Note: the PDK is modified. The flow below ran on IHP SG13G2 with a modified .lib file, in which the cells' delays, pin capacitances and power were randomly rescaled. The results are therefore not those of the original IHP SG13G2. The other PDK files (.lef, .gds, wire RC) are unchanged.

==> src/rtl/crc_pkg.sv <==
// crc_pkg: shared state encoding and named CRC polynomials for the serial CRC engine
package crc_pkg;
  typedef enum logic {IDLE, SHIFT} crc_state_t;
  localparam logic [4:0]  CRC5_USB    = 5'h05;
  localparam logic [7:0]  CRC8        = 8'h07;
  localparam logic [15:0] CRC16_CCITT = 16'h1021;
  localparam logic [31:0] CRC32       = 32'h04C11DB7;
endpackage

==> src/rtl/crc_lfsr_step.sv <==
// crc_lfsr_step: combinational single-bit Galois LFSR step
// lfsr: current register, data_bit: message bit, lfsr_next: register after the step
module crc_lfsr_step #(
  parameter int CRC_W = 5,
  parameter logic [CRC_W-1:0] POLY = CRC_W'(5'h05)
) (
  input  logic [CRC_W-1:0] lfsr,
  input  logic             data_bit,
  output logic [CRC_W-1:0] lfsr_next
);
  logic fb;
  assign fb = data_bit ^ lfsr[CRC_W-1];
  assign lfsr_next = {lfsr[CRC_W-2:0], 1'b0} ^ (fb ? POLY : '0);
endmodule

==> src/rtl/crc_serial_engine.sv <==
// crc_serial_engine: bit-serial CRC generator/checker over a valid/ready word stream
// clk/reset: clock and sync active-high reset; clear: sync abort keeping crc_out
// in_valid/in_ready/data_in/in_last: word handshake, in_last closes the message
// crc_out/crc_valid/crc_ok: final remainder, one-cycle update pulse, zero-remainder flag
module crc_serial_engine import crc_pkg::*; #(
  parameter int CRC_W = 5,
  parameter logic [CRC_W-1:0] POLY = CRC_W'(5'h05),
  parameter int DATA_W = 4,
  parameter logic [CRC_W-1:0] INIT = '0,
  parameter bit LSB_FIRST = 1'b1
) (
  input  logic              clk,
  input  logic              reset,
  input  logic              clear,
  input  logic              in_valid,
  output logic              in_ready,
  input  logic [DATA_W-1:0] data_in,
  input  logic              in_last,
  output logic [CRC_W-1:0]  crc_out,
  output logic              crc_valid,
  output logic              crc_ok
);
  localparam int CW = $clog2(DATA_W) + 1;
  localparam logic [CW-1:0] LAST_CNT = CW'(DATA_W - 1);
  crc_state_t state, state_next;
  logic [CRC_W-1:0] lfsr, lfsr_next;
  logic [DATA_W-1:0] word;
  logic [CW-1:0] cnt;
  logic last, data_bit, last_bit, done;
  crc_lfsr_step #(.CRC_W(CRC_W), .POLY(POLY)) u_step (
    .lfsr(lfsr),
    .data_bit(data_bit),
    .lfsr_next(lfsr_next)
  );
  // the word register shifts toward the output end, so the next bit is always at a fixed position
  assign data_bit = LSB_FIRST ? word[0] : word[DATA_W-1];
  assign in_ready = state == IDLE;
  assign last_bit = cnt == LAST_CNT;
  assign done = state == SHIFT && last_bit && last;
  always_comb begin
    state_next = state == IDLE ? (in_valid ? SHIFT : IDLE) : (last_bit ? IDLE : SHIFT);
  end
  always_ff @(posedge clk) begin
    if (reset || clear) begin
      state <= IDLE;
      lfsr <= INIT;
      cnt <= '0;
      crc_valid <= 1'b0;
      crc_ok <= 1'b0;
      if (reset) crc_out <= '0;
    end else begin
      state <= state_next;
      crc_valid <= done;
      crc_ok <= done && lfsr_next == '0;
      if (done) crc_out <= lfsr_next;
      if (in_ready && in_valid) begin
        word <= data_in;
        last <= in_last;
        cnt <= '0;
      end
      if (state == SHIFT) begin
        lfsr <= done ? INIT : lfsr_next;
        word <= LSB_FIRST ? word >> 1 : word << 1;
        cnt <= cnt + 1'b1;
      end
    end
  end
endmodule

==> config.mk <==
export PLATFORM = ihp-sg13g2
export DESIGN_NAME = crc_serial_engine
export DESIGN_NICKNAME = d
export VERILOG_FILES = /design/src/rtl/crc_pkg.sv /design/src/rtl/crc_lfsr_step.sv /design/src/rtl/crc_serial_engine.sv
export SDC_FILE = /design/constraint.sdc
export NUM_CORES = 1
export LEC_CHECK = 0
export ABC_AREA = 1
export ABC_CLOCK_PERIOD_IN_PS = 1000
export BUFFER_PORTS_ARGS = -buffer_cell sg13g2_buf_2
export CELL_PAD_IN_SITES_DETAIL_PLACEMENT = 1
export CELL_PAD_IN_SITES_GLOBAL_PLACEMENT = 2
export CORE_MARGIN = 20
export CORE_UTILIZATION = 36
export CTS_CLUSTER_DIAMETER = 30
export DETAILED_ROUTE_END_ITERATION = 7
export GPL_TIMING_DRIVEN = 0
export LIB_FILES = /design/modified/sg13g2_stdcell_typ_1p20V_25C.lib
export PLACE_DENSITY_LB_ADDON = 0.1
export SLEW_MARGIN = 25
export SYNTH_ARGS = -nofsm -noshare
export SYNTH_HDL_FRONTEND = slang
export SYNTH_SLANG_ARGS = --single-unit
==> constraint.sdc <==
create_clock -name clk -period 1 [get_ports clk]
set_clock_uncertainty 0.15 [all_clocks]
set_input_delay 0.15 -clock clk [delete_from_list [all_inputs] [get_ports clk]]
set_output_delay 0.15 -clock clk [all_outputs]
set_load 0.005 [all_outputs]
==> ihp-sg13g2_excerpts/config.mk <==
# Excerpt of ihp-sg13g2/config.mk
# A value set with ?= is a default, which the design's own settings replace.
export DONT_USE_CELLS += \
sg13g2_lgcp_1 \
sg13g2_sighold \
sg13g2_slgcp_1 \
sg13g2_dfrbp_2
export IO_PLACER_V ?= Metal2
export IO_PLACER_H ?= Metal3
export CORE_MARGIN ?= 17.5
export PLACE_DENSITY ?= 0.65
export MIN_ROUTING_LAYER    ?= Metal2
export MAX_ROUTING_LAYER    ?= Metal5
==> ihp-sg13g2_excerpts/tech.lef <==
# Excerpt of ihp-sg13g2/lef/sg13g2_tech.lef
LAYER Metal1
  TYPE ROUTING ;
  DIRECTION HORIZONTAL ;
  PITCH 0.42 ;
  WIDTH 0.16 ;
END Metal1
LAYER Metal2
  TYPE ROUTING ;
  DIRECTION VERTICAL ;
  PITCH 0.48 ;
  WIDTH 0.20 ;
END Metal2
LAYER Metal3
  TYPE ROUTING ;
  DIRECTION HORIZONTAL ;
  PITCH 0.42 ;
  WIDTH 0.20 ;
END Metal3
LAYER Metal4
  TYPE ROUTING ;
  DIRECTION VERTICAL ;
  PITCH 0.48 ;
  WIDTH 0.20 ;
END Metal4
LAYER Metal5
  TYPE ROUTING ;
  DIRECTION HORIZONTAL ;
  PITCH 0.42 ;
  WIDTH 0.20 ;
END Metal5
# Excerpt of ihp-sg13g2/lef/sg13g2_stdcell.lef
SITE CoreSite
  CLASS CORE ;
  SIZE 0.48 BY 3.78 ;
END CoreSite
==> ihp-sg13g2_excerpts/setRC.tcl <==
# Excerpt of ihp-sg13g2/setRC.tcl
# kohm/um and pF/um, for estimates until the routed wires are extracted.
set_layer_rc -layer Metal2 -resistance 2.53519E-03 -capacitance 1.69121E-04
set_layer_rc -layer Metal3 -resistance 1.54329E-03 -capacitance 1.82832E-04
set_layer_rc -layer Metal4 -resistance 6.31424E-04 -capacitance 1.66454E-04
set_layer_rc -layer Metal5 -resistance 6.84051E-04 -capacitance 8.57431E-05
set_wire_rc -signal -resistance 2.07259E-03 -capacitance 1.73072E-04
set_wire_rc -clock -resistance 2.48603E-03 -capacitance 1.44812E-04
==> ihp-sg13g2_excerpts/modified/cells.lib <==
/* modified .lib (not the original values) */
/* An excerpt, not the whole library; the values are the modified ones that the flow read. It holds,
   for a selection of cell families, the type with the most total area after synthesis of the first
   run. It also covers part of the worst setup path after synthesis of the first run. Some of that
   path's arcs have their delay table, with only the index points near the path's slews and loads.
   Of an arc's conditions, only those that set its delay on the path are kept. Further tables are
   examples, with their first few index points only. Everything else is left out. */
/* /design/modified/sg13g2_stdcell_typ_1p20V_25C.lib (modified) */
library (sg13g2_stdcell_typ_1p20V_25C) {
  delay_model : table_lookup;
  capacitive_load_unit (1,pf);
  leakage_power_unit : "1pW";
  time_unit : "1ns";
  voltage_unit : "1V";
  nom_voltage : 1.2;
  power_lut_template (POWER_7x7ds1) {
    variable_1 : input_transition_time;
    variable_2 : total_output_net_capacitance;
  }
  lu_table_template (TIMING_DELAY_7x7ds1) {
    variable_1 : input_net_transition;
    variable_2 : total_output_net_capacitance;
  }
  power_lut_template (passive_POWER_7x1ds1) {
    variable_1 : input_transition_time;
  }
  cell (sg13g2_a21oi_1) {
    area : 9.072;
    cell_leakage_power : 46.9356;
    pin (Y) {
      direction : "output";
      function : "!((A1*A2)+B1)";
      timing () {
        related_pin : "A1";
        timing_sense : negative_unate;
        timing_type : combinational;
        cell_rise (TIMING_DELAY_7x7ds1) {
          index_1 ("0.0186, 0.0966");
          index_2 ("0.001, 0.0234, 0.039");
          values ( \
            "0.0258006, 0.0982867, 0.147805", \
            "0.0399563, 0.116139, 0.16589" \
          );
        }
      }
      internal_power () {
        related_pin : "B1";
        rise_power (POWER_7x7ds1) {
          index_1 ("0.0186, 0.0966, 0.174");
          index_2 ("0.001, 0.0234");
          values ( \
            "0.00145515, 0.00174549", \
            "0.00141658, 0.00158401", \
            "0.00151651, 0.00153434" \
          );
        }
      }
    }
    pin (A1) {
      direction : "input";
      capacitance : 0.00220016;
      rise_capacitance : 0.00217972;
      fall_capacitance : 0.0022206;
    }
    pin (A2) {
      direction : "input";
      capacitance : 0.00222613;
      rise_capacitance : 0.00225995;
      fall_capacitance : 0.00219231;
    }
    pin (B1) {
      direction : "input";
      capacitance : 0.00210115;
      rise_capacitance : 0.00215262;
      fall_capacitance : 0.00204969;
    }
  }
  cell (sg13g2_and2_1) {
    area : 9.072;
    cell_leakage_power : 60.5484;
    pin (X) {
      direction : "output";
      function : "(A*B)";
      timing () {
        related_pin : "A";
        timing_sense : positive_unate;
        timing_type : combinational;
        cell_rise (TIMING_DELAY_7x7ds1) {
          index_1 ("0.0186, 0.0966");
          index_2 ("0.001, 0.0234");
          values ( \
            "0.0550269, 0.112118", \
            "0.0817444, 0.139643" \
          );
        }
      }
    }
    pin (A) {
      direction : "input";
      capacitance : 0.00180522;
      rise_capacitance : 0.0018065;
      fall_capacitance : 0.00180393;
    }
    pin (B) {
      direction : "input";
      capacitance : 0.00180065;
      rise_capacitance : 0.00183854;
      fall_capacitance : 0.00176275;
    }
  }
  cell (sg13g2_buf_4) {
    area : 14.5152;
    cell_leakage_power : 165.303;
    pin (X) {
      direction : "output";
      function : "A";
      timing () {
        related_pin : "A";
        timing_sense : positive_unate;
        timing_type : combinational;
        cell_rise (TIMING_DELAY_7x7ds1) {
          index_1 ("0.0186, 0.0966");
          index_2 ("0.001, 0.0936");
          values ( \
            "0.0403917, 0.083489", \
            "0.0641603, 0.107932" \
          );
        }
      }
    }
    pin (A) {
      direction : "input";
      capacitance : 0.00318385;
      rise_capacitance : 0.00331891;
      fall_capacitance : 0.00304879;
    }
  }
  cell (sg13g2_dfrbpq_1) {
    area : 48.9888;
    cell_leakage_power : 209.312;
    pin (Q) {
      direction : "output";
      function : "IQ";
      timing () {
        related_pin : "CLK";
        timing_sense : non_unate;
        timing_type : rising_edge;
        cell_rise (TIMING_DELAY_7x7ds1) {
          index_1 ("0.0186, 0.0966, 0.174");
          index_2 ("0.001, 0.0234, 0.039");
          values ( \
            "0.114108, 0.161736, 0.193357", \
            "0.141535, 0.189582, 0.221288", \
            "0.160273, 0.208232, 0.23993" \
          );
        }
      }
    }
    pin (CLK) {
      direction : "input";
      capacitance : 0.00235423;
      rise_capacitance : 0.00252395;
      fall_capacitance : 0.00215622;
      internal_power () {
        rise_power (passive_POWER_7x1ds1) {
          index_1 ("0.0186, 0.0966, 0.174");
          values ( \
            "0.0102735, 0.00991427, 0.00993882" \
          );
        }
      }
    }
    pin (D) {
      direction : "input";
      capacitance : 0.00120668;
      rise_capacitance : 0.0011981;
      fall_capacitance : 0.00121526;
    }
    pin (RESET_B) {
      direction : "input";
      capacitance : 0.00432366;
      rise_capacitance : 0.0043321;
      fall_capacitance : 0.00431662;
    }
    ff (IQ,IQN) {
      clear : "RESET_B'";
      clocked_on : "CLK";
      next_state : "D";
    }
  }
  cell (sg13g2_inv_1) {
    area : 5.4432;
    cell_leakage_power : 40.9521;
    pin (Y) {
      direction : "output";
      function : "!(A)";
      internal_power () {
        related_pin : "A";
        rise_power (POWER_7x7ds1) {
          index_1 ("0.0186, 0.0966");
          index_2 ("0.001, 0.0234, 0.039");
          values ( \
            "0.00112359, 0.00144487, 0.00144045", \
            "0.00112326, 0.00126603, 0.00132276" \
          );
        }
      }
    }
    pin (A) {
      direction : "input";
      capacitance : 0.00275275;
      rise_capacitance : 0.00280243;
      fall_capacitance : 0.00270308;
    }
  }
  cell (sg13g2_inv_4) {
    area : 10.8864;
    pin (Y) {
      direction : "output";
      function : "!(A)";
      timing () {
        related_pin : "A";
        timing_sense : negative_unate;
        timing_type : combinational;
        cell_fall (TIMING_DELAY_7x7ds1) {
          index_1 ("0.0186, 0.0966, 0.174");
          index_2 ("0.001, 0.0936, 0.156");
          values ( \
            "0.00845759, 0.0374994, 0.0556104", \
            "0.0166298, 0.061192, 0.0808943", \
            "0.0207656, 0.078846, 0.102111" \
          );
        }
      }
    }
    pin (A) {
      direction : "input";
      capacitance : 0.0107723;
      rise_capacitance : 0.0109654;
      fall_capacitance : 0.010579;
    }
  }
  cell (sg13g2_nand2_1) {
    area : 7.2576;
    pin (Y) {
      direction : "output";
      function : "!(A*B)";
      timing () {
        related_pin : "A";
        timing_sense : negative_unate;
        timing_type : combinational;
        cell_fall (TIMING_DELAY_7x7ds1) {
          index_1 ("0.0186, 0.0966");
          index_2 ("0.001, 0.0234");
          values ( \
            "0.0286418, 0.117935", \
            "0.0502846, 0.157319" \
          );
        }
      }
    }
    pin (A) {
      direction : "input";
      capacitance : 0.00274163;
      rise_capacitance : 0.00278126;
      fall_capacitance : 0.00270201;
    }
    pin (B) {
      direction : "input";
      capacitance : 0.00282921;
      rise_capacitance : 0.00294123;
      fall_capacitance : 0.00271719;
    }
  }
  cell (sg13g2_nand3_1) {
    area : 9.072;
    cell_leakage_power : 65.3886;
    pin (Y) {
      direction : "output";
      function : "!(A*B*C)";
    }
    pin (A) {
      direction : "input";
      capacitance : 0.00273578;
      rise_capacitance : 0.00276995;
      fall_capacitance : 0.00270161;
    }
    pin (B) {
      direction : "input";
      capacitance : 0.00285902;
      rise_capacitance : 0.00295916;
      fall_capacitance : 0.00275887;
    }
    pin (C) {
      direction : "input";
      capacitance : 0.00283021;
      rise_capacitance : 0.00294524;
      fall_capacitance : 0.00271519;
    }
  }
  cell (sg13g2_nor2_1) {
    area : 7.2576;
    cell_leakage_power : 40.6325;
    pin (Y) {
      direction : "output";
      function : "!(A+B)";
    }
    pin (A) {
      direction : "input";
      capacitance : 0.0022501;
      rise_capacitance : 0.00222901;
      fall_capacitance : 0.00227119;
    }
    pin (B) {
      direction : "input";
      capacitance : 0.0021601;
      rise_capacitance : 0.00221465;
      fall_capacitance : 0.00210555;
    }
  }
  cell (sg13g2_nor2_2) {
    area : 10.8864;
    pin (Y) {
      direction : "output";
      function : "!(A+B)";
      timing () {
        related_pin : "A";
        timing_sense : negative_unate;
        timing_type : combinational;
        cell_rise (TIMING_DELAY_7x7ds1) {
          index_1 ("0.0186, 0.0966");
          index_2 ("0.001, 0.0234, 0.039");
          values ( \
            "0.0350612, 0.0945207, 0.134888", \
            "0.055828, 0.121839, 0.162915" \
          );
        }
      }
      timing () {
        related_pin : "B";
        timing_sense : negative_unate;
        timing_type : combinational;
        cell_rise (TIMING_DELAY_7x7ds1) {
          index_1 ("0.0186, 0.0966");
          index_2 ("0.001, 0.0234");
          values ( \
            "0.0276442, 0.0883923", \
            "0.0459106, 0.118585" \
          );
        }
      }
    }
    pin (A) {
      direction : "input";
      capacitance : 0.00429446;
      rise_capacitance : 0.00426062;
      fall_capacitance : 0.00432829;
    }
    pin (B) {
      direction : "input";
      capacitance : 0.0041472;
      rise_capacitance : 0.00425583;
      fall_capacitance : 0.00403856;
    }
  }
  cell (sg13g2_o21ai_1) {
    area : 9.072;
    cell_leakage_power : 86.1152;
    pin (Y) {
      direction : "output";
      function : "!((A1+A2)*B1)";
      timing () {
        related_pin : "B1";
        timing_sense : negative_unate;
        timing_type : combinational;
        when : "(!A1 * A2)";
        cell_rise (TIMING_DELAY_7x7ds1) {
          index_1 ("0.0186, 0.0966");
          index_2 ("0.001, 0.0234");
          values ( \
            "0.0152026, 0.0602405", \
            "0.0289954, 0.0854085" \
          );
        }
      }
    }
    pin (A1) {
      direction : "input";
      capacitance : 0.00289953;
      rise_capacitance : 0.00297919;
      fall_capacitance : 0.00281987;
    }
    pin (A2) {
      direction : "input";
      capacitance : 0.00287292;
      rise_capacitance : 0.00303368;
      fall_capacitance : 0.00271215;
    }
    pin (B1) {
      direction : "input";
      capacitance : 0.00276028;
      rise_capacitance : 0.00283767;
      fall_capacitance : 0.00268289;
    }
  }
  cell (sg13g2_tiehi) {
    area : 7.2576;
    cell_leakage_power : 24.9684;
    pin (L_HI) {
      direction : "output";
      function : "1";
    }
  }
  cell (sg13g2_xnor2_1) {
    area : 14.5152;
    cell_leakage_power : 101.279;
    pin (Y) {
      direction : "output";
      function : "!(A^B)";
      timing () {
        related_pin : "A";
        timing_sense : non_unate;
        timing_type : combinational;
        cell_rise (TIMING_DELAY_7x7ds1) {
          index_1 ("0.0186, 0.0966, 0.174");
          index_2 ("0.001, 0.0234, 0.039");
          values ( \
            "0.027742, 0.0950716, 0.140937", \
            "0.0417883, 0.111477, 0.157528", \
            "0.0505141, 0.125647, 0.172096" \
          );
        }
      }
    }
    pin (A) {
      direction : "input";
      capacitance : 0.00432878;
      rise_capacitance : 0.00435433;
      fall_capacitance : 0.00430322;
    }
    pin (B) {
      direction : "input";
      capacitance : 0.003918;
      rise_capacitance : 0.0039344;
      fall_capacitance : 0.0039016;
    }
  }
}
# results with the modified .lib
* Yosys cells after proc, flatten, opt, wreduce, memory -nomap -nowiden
Index checks and enable logic that the tools add are counted.
** Storage, ports and cells
- Flip-flop bits (word level) :: 21
- Bits of input ports :: 9
- Output and inout bits :: 8
- Word-level logic and storage cells :: 39
** Cells by class
- Add/sub/neg operators :: 1
- Eq/ne operators :: 2
- Mux-type cells :: 12
- Bitwise logic cells :: 4
- Reductions and logical operators :: 11
** Operators by type and width (count)
- $mux 5 :: 4
- $mux 3 :: 4
- $reduce_and 2->1 :: 3
- $logic_not 5->1 :: 1
- $xor 5x5->5 :: 1
- $logic_and 1x1->1 :: 4
- $mux 4 :: 1
- $reduce_bool 2->1 :: 2
- $add 3x1->3 const B :: 1
- $eq 3x2->1 const B :: 1
- $mux 1 :: 3
- $ne 2x2->1 const B :: 1
- $not 1->1 :: 2
- $logic_or 1x1->1 :: 1
- $xor 1x1->1 :: 1

* Logic depth before layout (Yosys ltp)
Gate-level depths: netlist of the first run.
- Word-level depth :: 5
- Depth in mapped cells :: 7

* Hierarchy
Synthesis of the first run repeated with hierarchy kept, for this count alone.
** Unflattened totals
- Cells, all modules :: 111
- Area, all modules :: 1769.0 um2
** By module, submodules not included
- crc_serial_engine :: instances 1, cells each 104, area each 1705.5 um2, seq. area each 1028.8 um2
- crc_lfsr_step :: instances 1, cells each 7, area each 63.5 um2, seq. area each 0.0 um2

* Worst setup path after synthesis of the first run
No wires, ideal clock.
- Path type :: input -> register
- Start point :: input port reset
- End point :: register last
- Setup time :: 0.087 ns
- Arrival time :: 0.472 ns
- Path slack :: 0.292 ns
- Cell stages on the path :: 6
- Buffers on the path :: 0
- Cell sequence :: nor2_2 inv_4 nor2_2 and2_1 nand2_1 o21ai_1
** On the way
- Cells in the longest elaborated chain, start to end :: 3
** RTL lines
- start, declared :: line crc_serial_engine.sv:13 : input logic reset,
- $logic_or 1x1->1 :: line crc_serial_engine.sv:44 : if (reset || clear) begin
- $not 1->1 (no line)
- $reduce_and 2->1 (no line)
- end signal, assigned :: line crc_serial_engine.sv:58 : last <= in_last;
- end, declared :: line crc_serial_engine.sv:29 : logic last, data_bit, last_bit, done;
No other way between the ends.
A chain may end at the register's enable or synchronous reset.

* Final worst setup path of the first run
- Start point :: register state
- End point :: register crc_out[0]
** On the way
- Cells in the longest elaborated chain, start to end :: 4
** RTL lines
- start, declared :: line crc_serial_engine.sv:25 : crc_state_t state, state_next;
- start signal, assigned :: line crc_serial_engine.sv:52 : state <= state_next;
- $logic_and 1x1->1 (2 in a row) :: line crc_serial_engine.sv:39 : assign done = state == SHIFT && last_bit && last;
- $reduce_bool 2->1 (no line)
- $reduce_and 2->1 (no line)
- end signal, assigned :: line crc_serial_engine.sv:55 : if (done) crc_out <= lfsr_next;
- end, declared :: line crc_serial_engine.sv:19 : output logic [CRC_W-1:0] crc_out,
No other way between the ends.

* Use of the excerpt's cells after synthesis of the first run
** Instances and area
- dfrbpq_1 :: count 21, total area 1028.8 um2
- a21oi_1 :: count 16, total area 145.2 um2
- inv_1 :: count 26, total area 141.5 um2
- nor2_1 :: count 13, total area 94.3 um2
- nor2_2 :: count 4, total area 43.5 um2
- and2_1 :: count 4, total area 36.3 um2
- o21ai_1 :: count 4, total area 36.3 um2
- xnor2_1 :: count 2, total area 29.0 um2
- nand3_1 :: count 3, total area 27.2 um2
- nand2_1 :: count 3, total area 21.8 um2
- buf_4 :: count 1, total area 14.5 um2
- inv_4 :: count 1, total area 10.9 um2
- tiehi :: count 1, total area 7.3 um2
- types not in the excerpt (5) :: count 15, total area 164.9 um2
- total :: count 114, total area 1801.5 um2

* Worst setup path after synthesis of the first run, arc by arc
No wires, ideal clock.
** Launch
- Path type :: input -> register
- Arrival at the input port :: 0.1500 ns
** Arc by arc
- nor2_2 :: timing arc A->Y, edges fall->rise, input transition 0.0000 ns, load 0.0224 pF, cell delay 0.0854 ns, output arrival 0.2354 ns
- inv_4 :: timing arc A->Y, edges rise->fall, input transition 0.0958 ns, load 0.0231 pF, cell delay 0.0271 ns, output arrival 0.2626 ns
- nor2_2 :: timing arc B->Y, edges fall->rise, input transition 0.0190 ns, load 0.0133 pF, cell delay 0.0611 ns, output arrival 0.3237 ns
- and2_1 :: timing arc A->X, edges rise->rise, input transition 0.0642 ns, load 0.0081 pF, cell delay 0.0888 ns, output arrival 0.4124 ns
- nand2_1 :: timing arc A->Y, edges rise->fall, input transition 0.0392 ns, load 0.0027 pF, cell delay 0.0414 ns, output arrival 0.4538 ns
- o21ai_1 :: timing arc B1->Y, edges fall->rise, input transition 0.0304 ns, load 0.0012 pF, cell delay 0.0177 ns, output arrival 0.4716 ns
** End of the path
- Arrival time :: 0.4716 ns
- Data required time :: 0.7633 ns
- Path slack :: 0.2918 ns

# results with the modified .lib
==> qor.yml, run 1 <==
drtAntennaViolNets: 0
p_switching_mw: 0.249
seqPwrFrac: 0.703
maxCapViolCount: 0
n_antenna_cell: 0
end_kind: "flop"
clock_latency_ns: 0.10
path_class: "reg2reg"
ys_ff_latch: 21
avgViaCountPerCell: 4.79
synth_cell_types: 18
drv_fanout: 0
cp.required_ns: 0.87
power_density_nw_per_um2: 711
pwr-share-clk: 0.235
cts_made_buffers: 5
area_growth_pct: 24.3
io_pins: 17
post-route-min-period_ns: 0.855
finalWorstSetupSlack_ns: 0.145
vias: 776
finalSetupTns_ns: 0
clockRootBuffer: "buf_4"
worst-path-max-fanout: 8
antenna_found_initial: 0
die_y_um: 111
track_usage: 0.0396
dieArea_um2: 12300
place_congestion: 0.474
grt_max_degree: 9
holdBufCountCts: 1
metal4_length_um: 50
io_buffers: 16
syn_area_per_cell_um2: 15.8
wl_metal3_um: 1210
first_iter_violations: 34
whs_ns: 0.0138
finalHoldViolations: 0
tightest_slew_ns: 0.170
nets: 170
grt_first_pass_wirelength_um: 5160
grt_pass1_vias: 853
cts_resized: 0
clkSinkCount: 21
clk_pin_slew_ns: 0.02
fill_cells: 365
fp.dieW_um: 111
yosys_warnings: 1
relSlewSlack: 0.932
fin_util: 0.466
post_drt_wl_per_cell_um: 19.3
comb_power_share: 0.061
fmax_mhz: 1170
worstSetupStartpointType: "flop"
p_int_mw: 1.34
ir_worst_vdd_mv: 4.74
wl_metal2_um: 1870
finalMaxSlewViolations: 0
cts_buffer_depth: 2
fin_area_um2: 2240
drc: 0
place_ws_ns: 0.0864
post-dp-hpwl_um: 2480
taps: 0
post-cts-setup-buffers: 0
hold_class: "in2reg"
routed_wl_um: 3130
synth_ff_type: "dfrbpq_1"
syn_area_um2: 1800
leakage_nw: 66.1
drive_gt1_frac: 0.210
start_util: 0.375
synth_seq_area_share: 0.571
status: "finished clean"
overflow: 0
first_pass_iters: 4
highest_layer: "Metal4"
rsz0062_at_grt: "false"
syn_inst: 114
core_um2: 4800
sw_frac_of_total: 0.156
worstPathArrival_ns: 0.72
cts_tree: "built"
setup_viol: 0
rows: 18
min_period_over_period: 0.855
placed_area_um2: 2110
htree_levels: 2
[cell usage in the layout (no fill, tap or decap)]
cell           count
a21oi_1           16
a22oi_1            6
and2_1             4
buf_1              2
buf_2             19
buf_4              6
dfrbpq_1          21
dlygate4sd3_1      2
inv_1             26
inv_4              1
nand2_1            3
nand2_2            2
nand3_1            3
nor2_1            13
nor2_2             4
nor2b_1            4
nor3_1             1
nor3_2             2
o21ai_1            4
tiehi             21
xnor2_1            2
[per-stage QoR]
stage / power, mW / cells
floorplan: 1.18 / 134
global placement: 1.21 / 150
detailed placement: 1.22 / 152
CTS: 1.61 / 161
global route: 1.66 / 162
finish: 1.59 / 162
[cells by family (layout without fill, tap and decap cells)]
kind of cell              Yosys count  in the layout  share of synthesized area
buffers and inverters              28             56                     0.0927
and+or+nand+nor                    36             36                      0.179
AOI/OAI and AO/OA                  26             26                      0.137
other                               1             21                    0.00403
DFF                                21             21                      0.571
xor gates and xnor gates            2              2                     0.0161
[layout make-up]
class / count / area, um^2 / area share
multi-input combinational: 64 / 599 / 0.267
timing repair buffer: 20 / 192 / 0.0859
clock buffer: 8 / 99.8 / 0.0446
tie: 21 / 152 / 0.0681
inverter: 27 / 152 / 0.0681
buffer: 1 / 14.5 / 0.00648
sequential: 21 / 1030 / 0.459
[cells in the mapped netlist, types with 2 or more instances]
library cell / number / area share
and2_1: 4 / 0.020
a21oi_1: 16 / 0.081
dfrbpq_1: 21 / 0.57
nor3_2: 2 / 0.018
nor2_1: 13 / 0.052
xnor2_1: 2 / 0.016
a22oi_1: 6 / 0.036
inv_1: 26 / 0.079
nand3_1: 3 / 0.015
o21ai_1: 4 / 0.020
nor2_2: 4 / 0.024
nand2_2: 2 / 0.012
nor2b_1: 4 / 0.020
nand2_1: 3 / 0.012
[critical path, cell delays in order (launching register included)]
cell and delay [ns]:
dfrbpq_1 0.12, buf_4 0.04, buf_1 0.08, nand2_2 0.07, nor3_2 0.15, a21oi_1 0.09, a21oi_1 0.05, inv_1 0.01
[power groups by stage]
stage               clock [mW]  sequential (mW)  combinational, mW
finish                   0.375             1.12             0.0977
global placement             0             1.12             0.0900
CTS                      0.395             1.12             0.0975
detailed placement           0             1.13             0.0950
global route             0.424             1.12              0.117
floorplan                    0             1.12             0.0605
[registers in the layout, indices dropped and copies added, names as in the netlist]
signal     flops
crc_out        5
lfsr           5
word           4
cnt            3
crc_ok         1
crc_valid      1
last           1
state          1
[metal layers]
layer	vias to the layer above	global-route usage
Metal1	444	-
Metal4	0	0
Metal2	321	0.113
Metal5	-	0
Metal3	11	0.0537
[worst paths after layout]
path	startpoint	to	slack, ns	depth (start not counted)
setup reg to reg	state	crc_out[0]	0.14	7
setup / recovery	state	crc_out[0]	0.14	7
hold reg to reg	crc_out[2]	crc_out[2]	0.03	2
hold / removal	data_in[1]	word[1]	0.01	3
No activity file was read; power rests on OpenSTA's default activity.
==> run 2, diff against run 1 <==
ABC_CLOCK_PERIOD_IN_PS = 910   (was 1000)
clock period = 0.91 ns   (was 1 ns; I/O delays follow)
# results with the modified .lib
==> run 2 against run 1 <==
  * Core utilization up 1.0 points
  * Power up 10%
  * Wire length up 0.80%
  * Register-to-register slack worse by 0.06 ns
  * Global-route usage about the same
  * Maximum frequency up 3.4%
  * Sequential cell count unchanged
  * Critical endpoint is now crc_out[4]
  * Highest routed layer unchanged
==> qor.yml, run 2 (same netlist as run 1, synthesis figures left out) <==
sw_frac_of_total: 0.156  # about the same
crit_chain: "buf_4 -> buf_1 -> nand2_2 -> nor3_2 -> buf_2 -> buf_1 -> inv_1 -> nor2b_1 -> a21oi_1 -> inv_1"  # was buf_4 -> buf_1 -> nand2_2 -> nor3_2 -> a21oi_1 -> a21oi_1 -> inv_1
worst-path-max-fanout: 8  # unchanged
cts_buffer_depth: 2  # unchanged
clkSinkCount: 21  # unchanged
drv_fanout: 0  # unchanged
track_usage: 0.0400  # was 0.0396
path_class: "reg2reg"  # unchanged
seqPwrFrac: 0.702  # was 0.703
drive_gt1_frac: 0.211  # was 0.210
first_pass_iters: 4  # unchanged
cp_slowest_stage_delay_ns: 0.12  # was 0.15 ns
io_buffers: 16  # unchanged
rsz0062_at_grt: "false"  # unchanged
relSlewSlack: 0.941  # was 0.932
rows: 18  # unchanged
taps: 0  # unchanged
io_pins: 17  # unchanged
finalHoldViolations: 0  # unchanged
avgViaCountPerCell: 4.74  # was 4.79
reg_top3: "crc_out (5), lfsr (5), word (4)"  # unchanged
vias: 787  # was 776
finalWorstSetupSlack_ns: 0.0827  # was 0.145 ns
clk_pin_slew_ns: 0.02  # about the same
power_density_nw_per_um2: 767  # was 711 nW/um^2
p_int_mw: 1.48  # was 1.34 mW
fmax_mhz: 1210  # was 1170 MHz
p_switching_mw: 0.275  # was 0.249 mW
final_cells: 166  # was 162
ir_worst_vdd_mv: 5.21  # was 4.74 mV
leakage_nw: 65.0  # was 66.1 nW
grt_pass1_vias: 865  # was 853
finalMaxSlewViolations: 0  # unchanged
drtAntennaViolNets: 0  # unchanged
clock_latency_ns: 0.10  # about the same
die_y_um: 111  # unchanged
crit_path_top_delay_cell: "dfrbpq_1"  # was nor3_2
antenna_found_initial: 0  # unchanged
layout_common_cells: "26 x inv_1, 21 x dfrbpq_1, 21 x tiehi, 20 x buf_2, 16 x a21oi_1"  # was 26 x inv_1, 21 x dfrbpq_1, 21 x tiehi, 19 x buf_2, 16 x a21oi_1
fp.dieW_um: 111  # unchanged
post_drt_wl_per_cell_um: 19.0  # was 19.3 um
place_congestion: 0.474  # unchanged
end_kind: "flop"  # unchanged
grt_first_pass_wirelength_um: 5220  # was 5160 um
worstPathArrival_ns: 0.70  # was 0.72 ns
overflow: 0  # unchanged
worstSetupStartpointType: "flop"  # unchanged
nets: 174  # was 170
setup_viol: 0  # unchanged
cp.required_ns: 0.78  # was 0.87 ns
cts_made_buffers: 5  # unchanged
dpl.cell_count: 152  # unchanged
grt_max_degree: 9  # unchanged
routed_wl_um: 3160  # was 3130 um
pwr-share-clk: 0.234  # was 0.235
post-route-min-period_ns: 0.827  # was 0.855 ns
maxCapViolCount: 0  # unchanged
dieArea_um2: 12300  # unchanged
finalSetupTns_ns: 0  # unchanged
final_common_cell: "inv_1"  # unchanged
fin_area_um2: 2290  # was 2240 um^2
n_antenna_cell: 0  # unchanged
post-dp-hpwl_um: 2480  # unchanged
placed_area_um2: 2110  # unchanged
clockRootBuffer: "buf_4"  # unchanged
first_iter_violations: 35  # was 34
start_util: 0.375  # unchanged
drc: 0  # unchanged
place_ws_ns: 0.00986  # was 0.0864 ns
comb_power_share: 0.064  # was 0.061
cts_tree: "built"  # unchanged
status: "finished clean"  # unchanged
tightest_slew_ns: 0.148  # was 0.170 ns
min_period_over_period: 0.909  # was 0.855
htree_levels: 2  # unchanged
core_um2: 4800  # unchanged
hold_class: "in2reg"  # unchanged
area_growth_pct: 27.0  # was 24.3%
==> run 2: cell count changes in the layout (fill, tap and decap cells not counted), sizes merged <==
| cell | before | now |
|---|---|---|
| buf | 27 | 29 |
| dlygate4sd3 | 2 | 4 |
==> run 2: power by group through the flow <==
| stage | sequential [mW] | combinational (mW) | clock, mW |
|---|---|---|---|
| final | 1.23 | 0.112 | 0.411 |
| after global placement | 1.24 | 0.0989 | 0 |
| after floorplan | 1.23 | 0.0665 | 0 |
| after CTS | 1.23 | 0.114 | 0.434 |
| after detailed placement | 1.24 | 0.104 | 0 |
| after global routing | 1.23 | 0.134 | 0.466 |
==> run 2: what timing repair did <==
item	CTS	global route
hold buffers	4	0
endpoints found under the hold margin	4	0
setup buffers	0	2
gates resized for setup	0	0
endpoints found under the setup margin	0	10
==> run 2: metrics by stage <==
stage | hold slack [ns] | util | power [mW]
6_report | 0.00516 | 0.477 | 1.76
3_5_place_dp | 0.0314 | 0.439 | 1.34
3_3_place_gp | 0.0276 | 0.436 | 1.33
5_1_grt | 0.00335 | 0.477 | 1.84
2_1_floorplan | 0.0267 | - | 1.30
4_1_cts | 0.00186 | 0.473 | 1.78
==> run 2: worst max-delay path, delay by kind of cell, from the launching register on <==
family,cells,cell delay [ns]
simple gates,3,0.19
buf+inv,6,0.25
compound gates,1,0.02
flops,1,0.12
==> run 2: path summary, 6_finish.rpt <==
kind | to | cells after the start | slack (ns) | start
worst max register to register | crc_out[4] | 10 | 0.08 | state
worst max-delay path | crc_out[4] | 10 | 0.08 | state
worst min register to register | crc_out[2] | 2 | 0.03 | crc_out[2]
worst min-delay path | word[2] | 3 | 0.005 | data_in[2]
==> run 2: layout make-up <==
| class | count | area, um^2 |
|---|---|---|
| Multi-Input combinational cell | 64 | 599 |
| Tie cell | 21 | 152 |
| Fill cell | 365 | 2510 |
| Timing Repair Buffer | 24 | 241 |
| Clock buffer | 8 | 99.8 |
| Inverter | 27 | 152 |
| Buffer | 1 | 14.5 |
| Sequential cell | 21 | 1030 |
==> run 2: layer usage <==
metal / part of all wire / routed length (um) / vias up / GRT usage
Metal5: 0 / 0 / - / 0
Metal2: 0.61 / 1920 / 324 / 0.115
Metal1: - / - / 452 / -
Metal4: 0.015 / 46 / 0 / 0
Metal3: 0.38 / 1190 / 11 / 0.0537
